### src/rtl/snap_tx_capture_ctrl.sv
// Purpose: arm/trigger capture controller that streams TX words into a snapshot BRAM and reports progress.
// Latency: din/we sampled on cycle N appear on bram_addr/bram_data/bram_we, with the updated count, on cycle N+1.
// Backpressure: none; words arriving after the buffer fills, or outside a capture, are dropped.
module snap_tx_capture_ctrl #(
    parameter int ADDR_W = 11,
    parameter int DATA_W = 64
) (
    input  logic              user_clk,
    input  logic              user_rst,
    input  logic [31:0]       ctrl,
    input  logic [DATA_W-1:0] din,
    input  logic              we,
    input  logic              trig,
    output logic [ADDR_W-1:0] bram_addr,
    output logic [DATA_W-1:0] bram_data,
    output logic              bram_we,
    output logic [31:0]       addr_out
);

    typedef enum logic [1:0] {
        IDLE    = 2'd0,
        ARMED   = 2'd1,
        CAPTURE = 2'd2,
        DONE    = 2'd3
    } state_t;

    // Count saturates at the buffer depth; LAST is the count at which the final word is written.
    localparam logic [ADDR_W:0] FULL = {1'b1, {ADDR_W{1'b0}}};
    localparam logic [ADDR_W:0] LAST = {1'b0, {ADDR_W{1'b1}}};

    state_t            state;
    logic [ADDR_W:0]   count;
    logic              ctrl0_q;
    logic              arm_edge;
    logic              start;
    logic              cap_en;
    logic              unused_ctrl_bits;

    // Upper control bits carry no meaning for this block.
    assign unused_ctrl_bits = ^ctrl[31:2];

    // Arm acts only on a 0->1 transition of ctrl[0]; trigger is external level or software bit.
    always_comb begin
        arm_edge = ctrl[0] & ~ctrl0_q;
        start    = trig | ctrl[1];
        cap_en   = 1'b0;
        // A re-arm in the same cycle always wins over capturing the word.
        if (!arm_edge && we && (count != FULL)) begin
            if (state == CAPTURE) begin
                cap_en = 1'b1;
            end else if ((state == ARMED) && start) begin
                cap_en = 1'b1;
            end
        end
    end

    // Control FSM, word counter and registered BRAM write port.
    always_ff @(posedge user_clk) begin
        if (user_rst) begin
            state     <= IDLE;
            count     <= '0;
            ctrl0_q   <= 1'b0;
            bram_we   <= 1'b0;
            bram_addr <= '0;
            bram_data <= '0;
        end else begin
            ctrl0_q <= ctrl[0];
            bram_we <= 1'b0;

            if (arm_edge) begin
                // Arming from any state restarts the snapshot from address 0.
                state <= ARMED;
                count <= '0;
            end else begin
                if ((state == ARMED) && start) begin
                    state <= CAPTURE;
                end
                if (cap_en) begin
                    bram_we   <= 1'b1;
                    bram_addr <= count[ADDR_W-1:0];
                    bram_data <= din;
                    count     <= count + 1'b1;
                    // Writing the top address completes the snapshot.
                    if (count == LAST) begin
                        state <= DONE;
                    end
                end
            end
        end
    end

    // Status word: done flag, active flag and the number of words written.
    always_comb begin
        addr_out           = '0;
        addr_out[31]       = (state == DONE);
        addr_out[30]       = (state == ARMED) || (state == CAPTURE);
        addr_out[ADDR_W:0] = count;
    end

endmodule

### config.mk
export PLATFORM = ihp-sg13g2
export DESIGN_NAME = snap_tx_capture_ctrl
export DESIGN_NICKNAME = d
export VERILOG_FILES = /design/src/rtl/snap_tx_capture_ctrl.sv
export SDC_FILE = /design/constraint.sdc
export NUM_CORES = 1
export LEC_CHECK = 0
export ABC_AREA = 1
export ABC_CLOCK_PERIOD_IN_PS = 990
export BUFFER_PORTS_ARGS = -buffer_cell sg13g2_buf_2
export CORE_MARGIN = 17
export CORE_UTILIZATION = 33
export DETAILED_ROUTE_END_ITERATION = 16
export SETUP_SLACK_MARGIN = 0.5
export SYNTH_ARGS = -nofsm -noshare
export SYNTH_HDL_FRONTEND = slang
export SYNTH_SLANG_ARGS = --single-unit
### constraint.sdc
create_clock -name user_clk -period 0.99 [get_ports user_clk]
set_clock_uncertainty 0.05 [all_clocks]
set_input_delay 0.0495 -clock user_clk [delete_from_list [all_inputs] [get_ports user_clk]]
set_output_delay 0.0495 -clock user_clk [all_outputs]
set_load 0.05 [all_outputs]
==> results of run 1 <==
==> Yosys cell counts, types with 2 or more instances <==
cell / n / share of area
dfrbpq_1: 91 / 0.61
inv_1: 85 / 0.064
a21oi_1: 83 / 0.10
o21ai_1: 75 / 0.094
nand2_1: 27 / 0.027
buf_1: 26 / 0.026
buf_2: 15 / 0.019
nor2_1: 12 / 0.012
nand3_1: 8 / 0.010
nor3_1: 4 / 0.0050
nor2b_1: 3 / 0.0037
and3_1: 2 / 0.0035
buf_8: 2 / 0.0065
nand2b_1: 2 / 0.0025
==> cell type report <==
type,instances,area (um^2)
clock buffer,27,821.9
clock inverter,5,27.22
fill,894,6254
inverter,86,509.8
multi-input combinational,221,2052
sequential,91,4619
tie,109,791.1
timing repair buffer,389,6160
==> cell usage in the layout (no fill, tap or decap), types with 4 or more instances in the layout <==
cell type and count:
buf_8 120, buf_1 101, buf_2 95, tiehi 91, dfrbpq_2 89, inv_1 85, a21oi_1 79, o21ai_1 75
dlygate4sd3_1 65, buf_16 32, tielo 18, nand2_1 16, nand2_2 11, nor2_1 8, nand3_1 8, nor2_2 5
inv_2 4, a21oi_2 4
==> worst max path at each step <==
stage / depth (start not counted) / endpoint / from / slack [ns]
3_5_place_dp: 8 / count[4] / state[1] / -0.20
3_3_place_gp: 7 / count[11] / count[4] / -0.15
4_1_cts: 12 / count[4] / count[5] / -0.19
6_report: 11 / bram_data[60] / count[6] / -0.32
2_1_floorplan: 9 / bram_addr[10] / count[1] / -0.10
5_1_grt: 11 / bram_data[60] / count[5] / -0.43
==> sequential cells by signal, indices dropped and copies added (netlist names) <==
name,count
bram_addr,11
bram_we,1
count,12
state,2
bram_data,64
ctrl0_q,1
==> metal layers <==
layer | vias up | wire, um | track usage
Metal1 | 2325 | - | -
Metal2 | 1982 | 14120 | 0.2533
Metal3 | 96 | 8086 | 0.1161
Metal4 | 0 | 550 | 0.002290
Metal5 | - | 0 | 0
==> cells by family (layout without fill, tap and decap cells) <==
group,after synthesis,after routing,share of synthesized area
AOI/OAI and AO/OA,158,158,0.1970
and+or+nand+nor,61,61,0.06858
xor gates and xnor gates,2,2,0.003990
buffers and inverters,129,507,0.1157
DFF,91,91,0.6127
other,2,109,0.001995
==> power groups by stage <==
stage | registers [W] | logic (W) | clock network, W
finish | 0.00529 | 0.00142 | 0.00374
CTS | 0.00529 | 0.00133 | 0.00382
floorplan | 0.00549 | 0.000330 | 0
global route | 0.00530 | 0.00150 | 0.00397
global placement | 0.00527 | 0.000842 | 0
detailed placement | 0.00527 | 0.000853 | 0
==> worst max-delay path: stages, from the launching register on <==
cell and delay [ns]:
dfrbpq_2 0.19, nor2_1 0.07, nand2_1 0.07, nor2b_1 0.10, nand2_2 0.08, nand2_2 0.04
nor2_2 0.06, buf_8 0.11, buf_16 0.08, buf_1 0.08, o21ai_1 0.16, a21oi_1 0.08
==> timing repair <==
item	in CTS	in global routing
setup buffers	57	27
pin swaps	15	17
endpoints found under the setup margin	180	181
gates resized for setup	327	39
cloned	0	0
hold buffers	66	0
endpoints found under the hold margin	68	0
==> per-stage QoR <==
stage / instance area, um^2 / std cells / TNS [ns] / hold slack, ns / total power [W]
detailed placement: 10020 / 746 / -11.27 / 0.1638 / 0.006123
CTS: 14460 / 901 / -13.55 / 0.05869 / 0.01043
global route: 14980 / 928 / -29.27 / 0.08957 / 0.01077
global placement: 10020 / 746 / -9.281 / 0.1628 / 0.006107
floorplan: 8221 / 550 / -7.430 / 0.05218 / 0.005819
finish: 14980 / 928 / -18.39 / 0.07336 / 0.01045
==> key figures, run 1 <==
Outcome
  • Run status: complete, but fails checks
  • Violations in the final reports: max-fanout violations, negative setup slack

Logic synthesis
  • Number of distinct standard cells referenced by the synthesized netlist: 22
  • Number of flip-flops and latches in the synthesized netlist: 91
  • Number of instances in the synthesized netlist: 443
  • Sequential area share after synthesis: 0.6127
  • Netlist area before placement: 7276 um^2
  • Warning count from the yosys run: 1
  • Most common flop cell mapped by yosys: dfrbpq_1
  • Average footprint of a synthesized cell: 16.42 um^2

Clock tree
  • Number of sinks driven by the clock tree: 91
  • Clock latency on the worst-skew pair: 0.29 ns
  • Largest buffer count on any clock path: 2
  • TritonCTS Buffers: 17
  • Clock edge transition at the registers on the reported setup and hold paths: 0.03 ns
  • CTS tree: built
  • Clock Tree Root: buf_8
  • Maximum level of the CTS H-tree: 4

Setup path
  • Flop-to-flop setup slack: -0.32 ns
  • Class of the most critical setup path: reg2reg
  • Logic depth of the worst register-to-register path: 11
  • Capturing element type of the critical path: flip-flop
  • Crit Path Max Fanout: 6
  • Nature of the critical path startpoint: flip-flop
  • Worst R2R Start: count[6]
  • Capture instance of the worst register-to-register path: bram_data[60]
  • Worst EP required: 1.11 ns
  • Signal arrival time at the worst endpoint: 1.42 ns

Power and ir drop
  • Maximum vdd ir drop: 10.24 mV
  • Power share of the combinational group: 0.136
  • P_int: 0.008491 W
  • Sw Share: 0.1877
  • Power share of the clock group: 0.358
  • Lkg Pwr: 593.8 nW
  • Relative contribution of sequential cells to total power: 0.506
  • Power Dens Cells: 697.8 nW/um^2
  • Net Switching: 0.001962 W

Finish
  • Final core area utilization: 0.7055
  • Area delta synth->final: 105.9%
  • Share of cells above drive strength 1: 0.3955
  • Number of inserted diodes: 0
  • Final nets: 1015

Drt
  • Vias per cell: 4.745
  • Iter 0 DRT Violations: 222
  • First-pass detailed-route iteration total: 4
  • DRC violations left: 0
  • Wire length per cell: 24.52 um
  • Total detailed-routing wirelength: 22760 um
  • Count of vias placed by the detailed router: 4403
  • Number of antenna-violating nets in the routed design: 0

Flow run
  • Max-capacitance violation count: 0

Place
  • Number of port buffers: 159
  • DP Wirelength: 13750 um
  • Weighted congestion reported at the end of routability-driven placement: 0.5609
  • Worst slack after detailed placement: -0.2012 ns

Timing
  • Number of max-slew violations in the final report: 0
  • Pins over their fanout limit: 1
  • Count of endpoints failing setup in the final report: 90
  • Max_slew headroom: 0.9318
  • Endpoints failing hold: 0
  • Minimum period implied by the final worst setup slack: 1.308 ns
  • RSZ-0062 raised after global routing: yes
  • Top achievable clock speed: 764.4 MHz
  • Worst setup slack after layout: -0.3182 ns
  • Tcrit/Tclk final: 1.321
  • Transition time of the tightest slew-check pin: 0.1710 ns

Global route
  • GR Overflow Total: 0
  • Largest net degree at the start of global routing: 17
  • Number of global-route vias before repair: 4462
  • Global-route wire length before repair: 32980 um
  • Number of antenna violations at the first check in global routing: 0
  • GRT Util Overall: 0.08874

Worst hold path
  • Number of stages on the worst hold path: 6
  • Hold path startpoint: ctrl[0]
  • Worst Hold Endpoint: state[0]
  • Path class of the lowest-slack min-delay path: in2reg

Die
  • Tap cells: 0
  • Row count: 38
  • Horizontal extent of the die: 182.5 um
  • Core region area: 21240 um^2
  • Die area: 33300 um^2
  • Height of the die: 182.5 um
  • I/O pin cnt: 208
  • Effective utilization at floorplan: 0.3426
Note: power is estimated with default switching activity, not from simulation.
==> run 2, diff against run 1 <==
ABC_AREA = default   (was 1)
==> run 2 against run 1 <==
Compared with the run above: the run ends with negative hold slack, max-fanout violations, negative setup slack unresolved; hold slack got worse by 0.13 ns; maximum frequency is 6.2% higher; sequential share of layout area down 0.66 points; design area is 2.2% higher; clock power barely moved; critical path depth decreased by 4; via count is 7.5% lower; global-route usage fell by 1.7 points; die area is 16% higher; sequential power shrank 2%; setup slack improved by 0.076 ns; critical endpoint is now bram_data[54].
==> key figures, run 2 <==
Finish
  • Commonest non-fill, non-tap cell in the layout: nor2b_1
  • Final core area utilization: 0.5947 (-0.1108)
  • Layout filler cell count: 1259 (+41%)
  • Share of cells above drive strength 1: 0.4064 (+0.01096)
  • Flip-flop count of the largest register, all copies and words added: 64 (unchanged)
  • Area occupied by multi-input gates: 3687 um^2 (+80%)
  • Largest reg by FF count: bram_data
  • Highest-count cells in the layout ignoring fill and taps: 143 x nor2b_1, 112 x buf_8, 106 x buf_1, 91 x tiehi, 90 x dfrbpq_2
  • Registers with the most flip-flops: bram_data x64, count x12, bram_addr x11
  • Final nets: 958 (-5.6%)
  • Number of inserted diodes: 0 (unchanged)
  • Layout Cells excl Fill: 871 (-6.1%)
  • Area delta synth->final: 74.96%
  • Area of all sequential standard cells: 4621 um^2 (about the same)
  • Design area: 15320 um^2 (+2.2%)

Global route
  • GRT Util Overall: 0.07220 (-0.01654)
  • Largest net degree at the start of global routing: 17 (unchanged)
  • Number of antenna violations at the first check in global routing: 0 (unchanged)
  • Number of global-route vias before repair: 4449 (-0.29%)
  • GR Overflow Total: 0 (unchanged)
  • Global-route wire length before repair: 31430 um (-4.7%)

Timing
  • Number of max-slew violations in the final report: 0 (unchanged)
  • Pins over their fanout limit: 1 (unchanged)
  • Worst setup slack after layout: -0.2419 ns (+0.07630 ns)
  • RSZ-0062 raised after global routing: yes
  • Count of endpoints failing setup in the final report: 89 (-1.1%)
  • Transition time of the tightest slew-check pin: 0.2045 ns (+0.03351 ns)
  • Worst Hold Margin: -0.06138 ns (-0.1347 ns)
  • Total Negative Setup Slacks: -18.05 ns (+0.3399 ns)
  • Top achievable clock speed: 811.8 MHz (+6.2%)
  • Minimum period implied by the final worst setup slack: 1.232 ns (-0.07630 ns)
  • Max_slew headroom: 0.9184 (-0.01336)
  • Endpoints failing hold: 65 (+65)
  • Tcrit/Tclk final: 1.244 (-0.07707)

Place
  • Post-detailed-placement cell area: 11330 um^2 (+13%)
  • Number of port buffers: 159 (unchanged)
  • DP Wirelength: 15400 um (+12%)
  • Number of instances in the placed design: 770 (+3.2%)
  • Worst slack after detailed placement: -0.3126 ns (-0.1114 ns)
  • Weighted congestion reported at the end of routability-driven placement: 0.5590 (-0.34%)

Logic synthesis
  • Most common flop cell mapped by yosys: dfrbpq_1
  • Most common library cells after synthesis: 143 x nor2b_1, 91 x dfrbpq_1, 81 x mux2_1
  • Sequential area share after synthesis: 0.5092 (-0.1035)
  • Cell types with the largest area share after synthesis: dfrbpq_1 51%, mux2_1 17%, nor2b_1 15%
  • Most frequent cell after synthesis: nor2b_1
  • Warning count from the yosys run: 1 (unchanged)
  • Average footprint of a synthesized cell: 18.91 um^2 (+15%)
  • Netlist area before placement: 8754 um^2 (+20%)
  • Share of Yosys cell area claimed by the top area cell type: 0.5092 (-0.1035)
  • Largest area contributor in the synthesized netlist: dfrbpq_1
  • Number of flip-flops and latches in the synthesized netlist: 91 (unchanged)
  • Number of distinct standard cells referenced by the synthesized netlist: 30 (+36%)
  • Number of instances in the synthesized netlist: 463 (+4.5%)

Clock tree
  • Number of sinks driven by the clock tree: 91 (unchanged)
  • Clock latency on the worst-skew pair: 0.30 ns (about the same)
  • Clock edge transition at the registers on the reported setup and hold paths: 0.03 ns (about the same)
  • Largest buffer count on any clock path: 2 (unchanged)
  • Clock Tree Root: buf_8
  • Maximum level of the CTS H-tree: 4 (unchanged)
  • CTS tree: built
  • TritonCTS Buffers: 17 (unchanged)
  • CTS Hold Buffers Added: 1 (-98%)

Power and ir drop
  • Maximum vdd ir drop: 8.172 mV (-20%)
  • Lkg Pwr: 843.5 nW (+42%)
  • Power Dens Cells: 654.3 nW/um^2 (-6.2%)

Worst hold path
  • Number of stages on the worst hold path: 3 (-3)
  • Path class of the lowest-slack min-delay path: in2reg

Setup path
  • Logic depth of the worst register-to-register path: 7 (-4)
  • Instance count on the critical path: 7 (-4)
  • Worst EP required: 1.12 ns (about the same)
  • CP Cell Sequence: o21ai_1 -> mux2_2 -> nor3_2 -> buf_2 -> buf_8 -> buf_16 -> mux2_1
  • CP max-delay cell: dfrbpq_2
  • Crit path buffers/inverters: 3 (unchanged)
  • Nature of the critical path startpoint: flip-flop
  • Delay of the slowest cell on the worst path: 0.21 ns (+0.02 ns)
  • Signal arrival time at the worst endpoint: 1.36 ns (-0.06 ns)
  • Family of cells with the greatest summed delay on the critical path: multiplexers
  • Crit Path Max Fanout: 8 (+2)
  • Capturing element type of the critical path: flip-flop
  • Class of the most critical setup path: reg2reg

Drt
  • First-pass detailed-route iteration total: 4 (unchanged)
  • Total detailed-routing wirelength: 21040 um (-7.5%)
  • Wire length per cell: 24.16 um (-1.5%)
  • DRC violations left: 0 (unchanged)
  • Number of antenna-violating nets in the routed design: 0 (unchanged)
  • Metal4 wirelength from detailed routing: 126 um (-77%)
  • Iter 0 DRT Violations: 116 (-48%)
  • Post-route Metal2 wirelength: 12560 um (-11%)
  • Amount of wire on Metal3 after detailed routing: 8355 um (+3.3%)
  • Count of vias placed by the detailed router: 4072 (-7.5%)
  • Vias per cell: 4.675 (-1.5%)

Outcome
  • Violations in the final reports: negative hold slack, max-fanout violations, negative setup slack
  • Run status: complete, but fails checks

Die
  • Core region area: 25760 um^2 (+21%)
  • Tap cells: 0 (unchanged)
  • I/O pin cnt: 208 (unchanged)
  • Effective utilization at floorplan: 0.3399 (-0.002733)
  • Row count: 42 (+11%)
  • Die area: 38760 um^2 (+16%)
  • Horizontal extent of the die: 196.9 um (+7.9%)
  • Height of the die: 196.9 um (+7.9%)

Flow run
  • Max-capacitance violation count: 0 (unchanged)
==> run 2: path summary, 6_finish.rpt <==
path                startpoint       endpoint  slack, ns
setup reg to reg      state[0]  bram_data[54]      -0.24
setup / recovery      state[0]  bram_data[54]      -0.24
hold reg to reg   bram_addr[9]   bram_addr[9]       0.34
hold / removal         ctrl[0]        ctrl0_q      -0.06
==> run 2: what timing repair did <==
item | in CTS | in global routing
resized for setup | 324 | 52
setup endpoints to repair | 180 | 181
pin swaps | 12 | 12
endpoints found under the hold margin | 66 | 65
setup buffers | 46 | 22
==> run 2: kinds of logic after synthesis <==
logic type,synth area share
xor gates and xnor gates,0.001658
buffers and inverters,0.08000
AOI/OAI and AO/OA,0.01451
and+or+nand+nor,0.2228
muxes,0.1702
DFF,0.5092
other,0.001658
==> run 2: stage by stage <==
stage,total power [W],hold slack (ns)
after floorplan,0.005764,0.08836
after global placement,0.005987,0.2011
after detailed placement,0.006001,0.1957
after CTS,0.01001,-0.08775
after global routing,0.01035,-0.07236
final,0.01002,-0.06138
==> run 2: routing by layer <==
layer / part of all wire / global-route usage / vias to the layer above
Metal1: - / - / 2273
Metal2: 0.60 / 0.1915 / 1771
Metal3: 0.40 / 0.1065 / 28
Metal4: 0.0060 / 0.0005716 / 0
Metal5: 0 / 0 / -
==> run 2: layout make-up <==
| cell class | count | area share |
|---|---|---|
| clock inverter | 5 | 0.001777 |
| tie | 109 | 0.05165 |
| clock buffer | 27 | 0.05366 |
| timing repair buffer | 322 | 0.3472 |
| sequential | 91 | 0.3017 |
| inverter | 9 | 0.003317 |
| multi-input combinational | 308 | 0.2407 |
==> run 2: tightest hold or removal path, stage by stage <==
cell and delay [ns]:
buf_2 0.07, buf_1 0.07, nor2b_1 0.07
==> run 2: power by group <==
group	switching, W	total (W)	internal (W)
sequential	0.0000441	0.00516	0.00512
combinational	0.000514	0.00112	0.000607
clock	0.00119	0.00374	0.00255
==> run 3, diff against run 2 <==
TNS_END_PERCENT = 20   (was default)
==> run 3 against run 2 <==
Compared with the run above: the run still ends with negative hold slack, max-fanout violations, negative setup slack unresolved; total power fell by 1.4%; combinational power is 9.8% lower; clock power about the same; first-iteration DRC count up 26%; critical path depth fell by 1; die area unchanged; flip-flop and latch count stayed put; register-to-register slack better by 0.06 ns.
==> key figures, run 3 (synthesized netlist as in run 2, its figures left out) <==
Outcome
  • Run status: complete, but fails checks
  • Violations in the final reports: negative hold slack, max-fanout violations, negative setup slack

Place
  • Number of port buffers: 159 (unchanged)
  • Worst slack after detailed placement: -0.2458 ns (+0.06679 ns)
  • Number of instances in the placed design: 765 (-0.65%)
  • DP Wirelength: 15020 um (-2.5%)
  • Weighted congestion reported at the end of routability-driven placement: 0.5689 (+1.8%)

Finish
  • Largest reg by FF count: bram_data
  • Area delta synth->final: 61.04%
  • Flip-flop count of the largest register, all copies and words added: 64 (unchanged)
  • Final nets: 893 (-6.8%)
  • Number of inserted diodes: 0 (unchanged)
  • Share of cells above drive strength 1: 0.4144 (+0.007963)
  • Registers with the most flip-flops: bram_data x64, count x12, bram_addr x11
  • Layout Cells excl Fill: 806 (-7.5%)
  • Commonest non-fill, non-tap cell in the layout: nor2b_1
  • Highest-count cells in the layout ignoring fill and taps: 143 x nor2b_1, 101 x buf_8, 91 x tiehi, 91 x buf_2, 85 x dfrbpq_2

Timing
  • Pins over their fanout limit: 1 (unchanged)
  • Top achievable clock speed: 852.5 MHz (+5.0%)
  • Worst Hold Margin: -0.04136 ns (+0.02002 ns)
  • Total Negative Setup Slacks: -12.22 ns (+5.823 ns)
  • Tcrit/Tclk final: 1.185 (-0.05946)
  • Minimum period implied by the final worst setup slack: 1.173 ns (-0.05887 ns)
  • Count of endpoints failing setup in the final report: 89 (unchanged)
  • Transition time of the tightest slew-check pin: 0.2097 ns (+0.005219 ns)
  • Number of max-slew violations in the final report: 0 (unchanged)
  • Max_slew headroom: 0.9164 (-0.002081)
  • Worst setup slack after layout: -0.1830 ns (+0.05887 ns)
  • RSZ-0062 raised after global routing: yes
  • Endpoints failing hold: 63 (-3.1%)

Power and ir drop
  • P_int: 0.008188 W (-1.0%)
  • Net Switching: 0.001697 W (-3.0%)
  • Power Dens Cells: 701.2 nW/um^2 (+7.2%)
  • Power share of the clock group: 0.376 (+0.003)
  • Relative contribution of sequential cells to total power: 0.522 (+0.007)
  • Sw Share: 0.1716 (-0.002965)
  • Maximum vdd ir drop: 9.660 mV (+18%)
  • Lkg Pwr: 882.6 nW (+4.6%)
  • Power share of the combinational group: 0.102 (-0.010)

Clock tree
  • Clock edge transition at the registers on the reported setup and hold paths: 0.03 ns (about the same)
  • Clock latency on the worst-skew pair: 0.30 ns (about the same)
  • Largest buffer count on any clock path: 2 (unchanged)
  • CTS Hold Buffers Added: 1 (unchanged)
  • TritonCTS Buffers: 17 (unchanged)
  • Clock Tree Root: buf_8
  • Maximum level of the CTS H-tree: 4 (unchanged)
  • Number of sinks driven by the clock tree: 91 (unchanged)
  • CTS tree: built

Setup path
  • Worst EP required: 1.12 ns (about the same)
  • CP max-delay cell: or4_1
  • Signal arrival time at the worst endpoint: 1.30 ns (-0.06 ns)
  • Capturing element type of the critical path: flip-flop
  • Delay of the slowest cell on the worst path: 0.20 ns (about the same)
  • Flop-to-flop setup slack: -0.18 ns (+0.06 ns)
  • CP Cell Sequence: buf_1 -> and2_1 -> nand4_1 -> buf_2 -> or4_1 -> a21oi_2
  • Nature of the critical path startpoint: flip-flop
  • Crit Path Max Fanout: 5 (-3)
  • Class of the most critical setup path: reg2reg

Die
  • I/O pin cnt: 208 (unchanged)
  • Die area: 38760 um^2 (unchanged)
  • Tap cells: 0 (unchanged)
  • Effective utilization at floorplan: 0.3399 (unchanged)
  • Row count: 42 (unchanged)
  • Core region area: 25760 um^2 (unchanged)
  • Horizontal extent of the die: 196.9 um (unchanged)
  • Height of the die: 196.9 um (unchanged)

Global route
  • Global-route wire length before repair: 29440 um (-6.3%)
  • GR Overflow Total: 0 (unchanged)
  • GRT Util Overall: 0.06679 (-0.005411)
  • Number of antenna violations at the first check in global routing: 0 (unchanged)
  • Number of global-route vias before repair: 4258 (-4.3%)
  • Largest net degree at the start of global routing: 17 (unchanged)

Drt
  • First-pass detailed-route iteration total: 4 (unchanged)
  • Vias per cell: 4.746 (+1.5%)
  • Total detailed-routing wirelength: 19210 um (-8.7%)
  • Number of antenna-violating nets in the routed design: 0 (unchanged)
  • Iter 0 DRT Violations: 146 (+26%)
  • Wire length per cell: 23.83 um (-1.3%)
  • DRC violations left: 0 (unchanged)
  • Count of vias placed by the detailed router: 3825 (-6.1%)

Worst hold path
  • Path class of the lowest-slack min-delay path: in2reg

Flow run
  • Max-capacitance violation count: 0 (unchanged)
run 3: changes by cell type in the layout (fill, tap and decap cells not counted), sizes merged:
cell         change
dlygate4sd3      +1
dlygate4sd2      -1
buf             -65
run 3: final cells by class:
| type | count | area (um^2) |
|---|---|---|
| fill | 1372 | 11660 |
| inverter | 9 | 50.80 |
| tie | 109 | 791.1 |
| multi-input combinational | 308 | 3685 |
| clock buffer | 27 | 821.9 |
| sequential | 91 | 4612 |
| clock inverter | 5 | 27.22 |
| timing repair buffer | 257 | 4110 |
run 3: worst paths after layout:
path	depth (start not counted)	start	endpoint
max	6	count[4]	state[0]
min	3	din[16]	bram_data[16]
min reg2reg	2	bram_addr[0]	bram_addr[0]
max reg2reg	6	count[4]	state[0]
run 3: power groups by stage:
stage	Clock, W	Combinational, W	Sequential [W]
floorplan	0	0.000473	0.00528
global placement	0	0.000823	0.00516
detailed placement	0	0.000833	0.00516
CTS	0.00383	0.000983	0.00515
global route	0.00400	0.00108	0.00516
finish	0.00372	0.00101	0.00516
run 3: worst max-delay path, delay by kind of cell (launching register included):
kind | cells | cell delay [ns]
AOI/OAI and AO/OA | 1 | 0.06
and+or+nand+nor | 3 | 0.50
buffers and inverters | 2 | 0.25
DFF | 1 | 0.19
run 3: layer usage:
layer / global-route usage / vias up / part of all wire / wire length (um)
Metal1: - / 2140 / - / -
Metal2: 0.1703 / 1645 / 0.55 / 10610
Metal3: 0.1032 / 40 / 0.43 / 8189
Metal4: 0.001257 / 0 / 0.021 / 410
Metal5: 0 / - / 0 / 0
run 3: repair_timing:
| item | CTS | global route |
|---|---|---|
| gates resized for setup | 261 | 50 |
| endpoints found under the setup margin | 180 | 180 |
| hold endpoints to repair | 65 | 64 |
| pin swaps | 20 | 6 |
| setup buffers | 6 | 2 |
run 3: per-stage QoR:
| step | instance area [um^2] | power (W) | utilization |
|---|---|---|---|
| floorplan | 9585 | 0.005749 | - |
| global route | 14100 | 0.01023 | 0.5473 |
| global placement | 11250 | 0.005981 | 0.4366 |
| CTS | 13780 | 0.009960 | 0.5352 |
| detailed placement | 11250 | 0.005993 | 0.4366 |
| finish | 14100 | 0.009886 | 0.5473 |
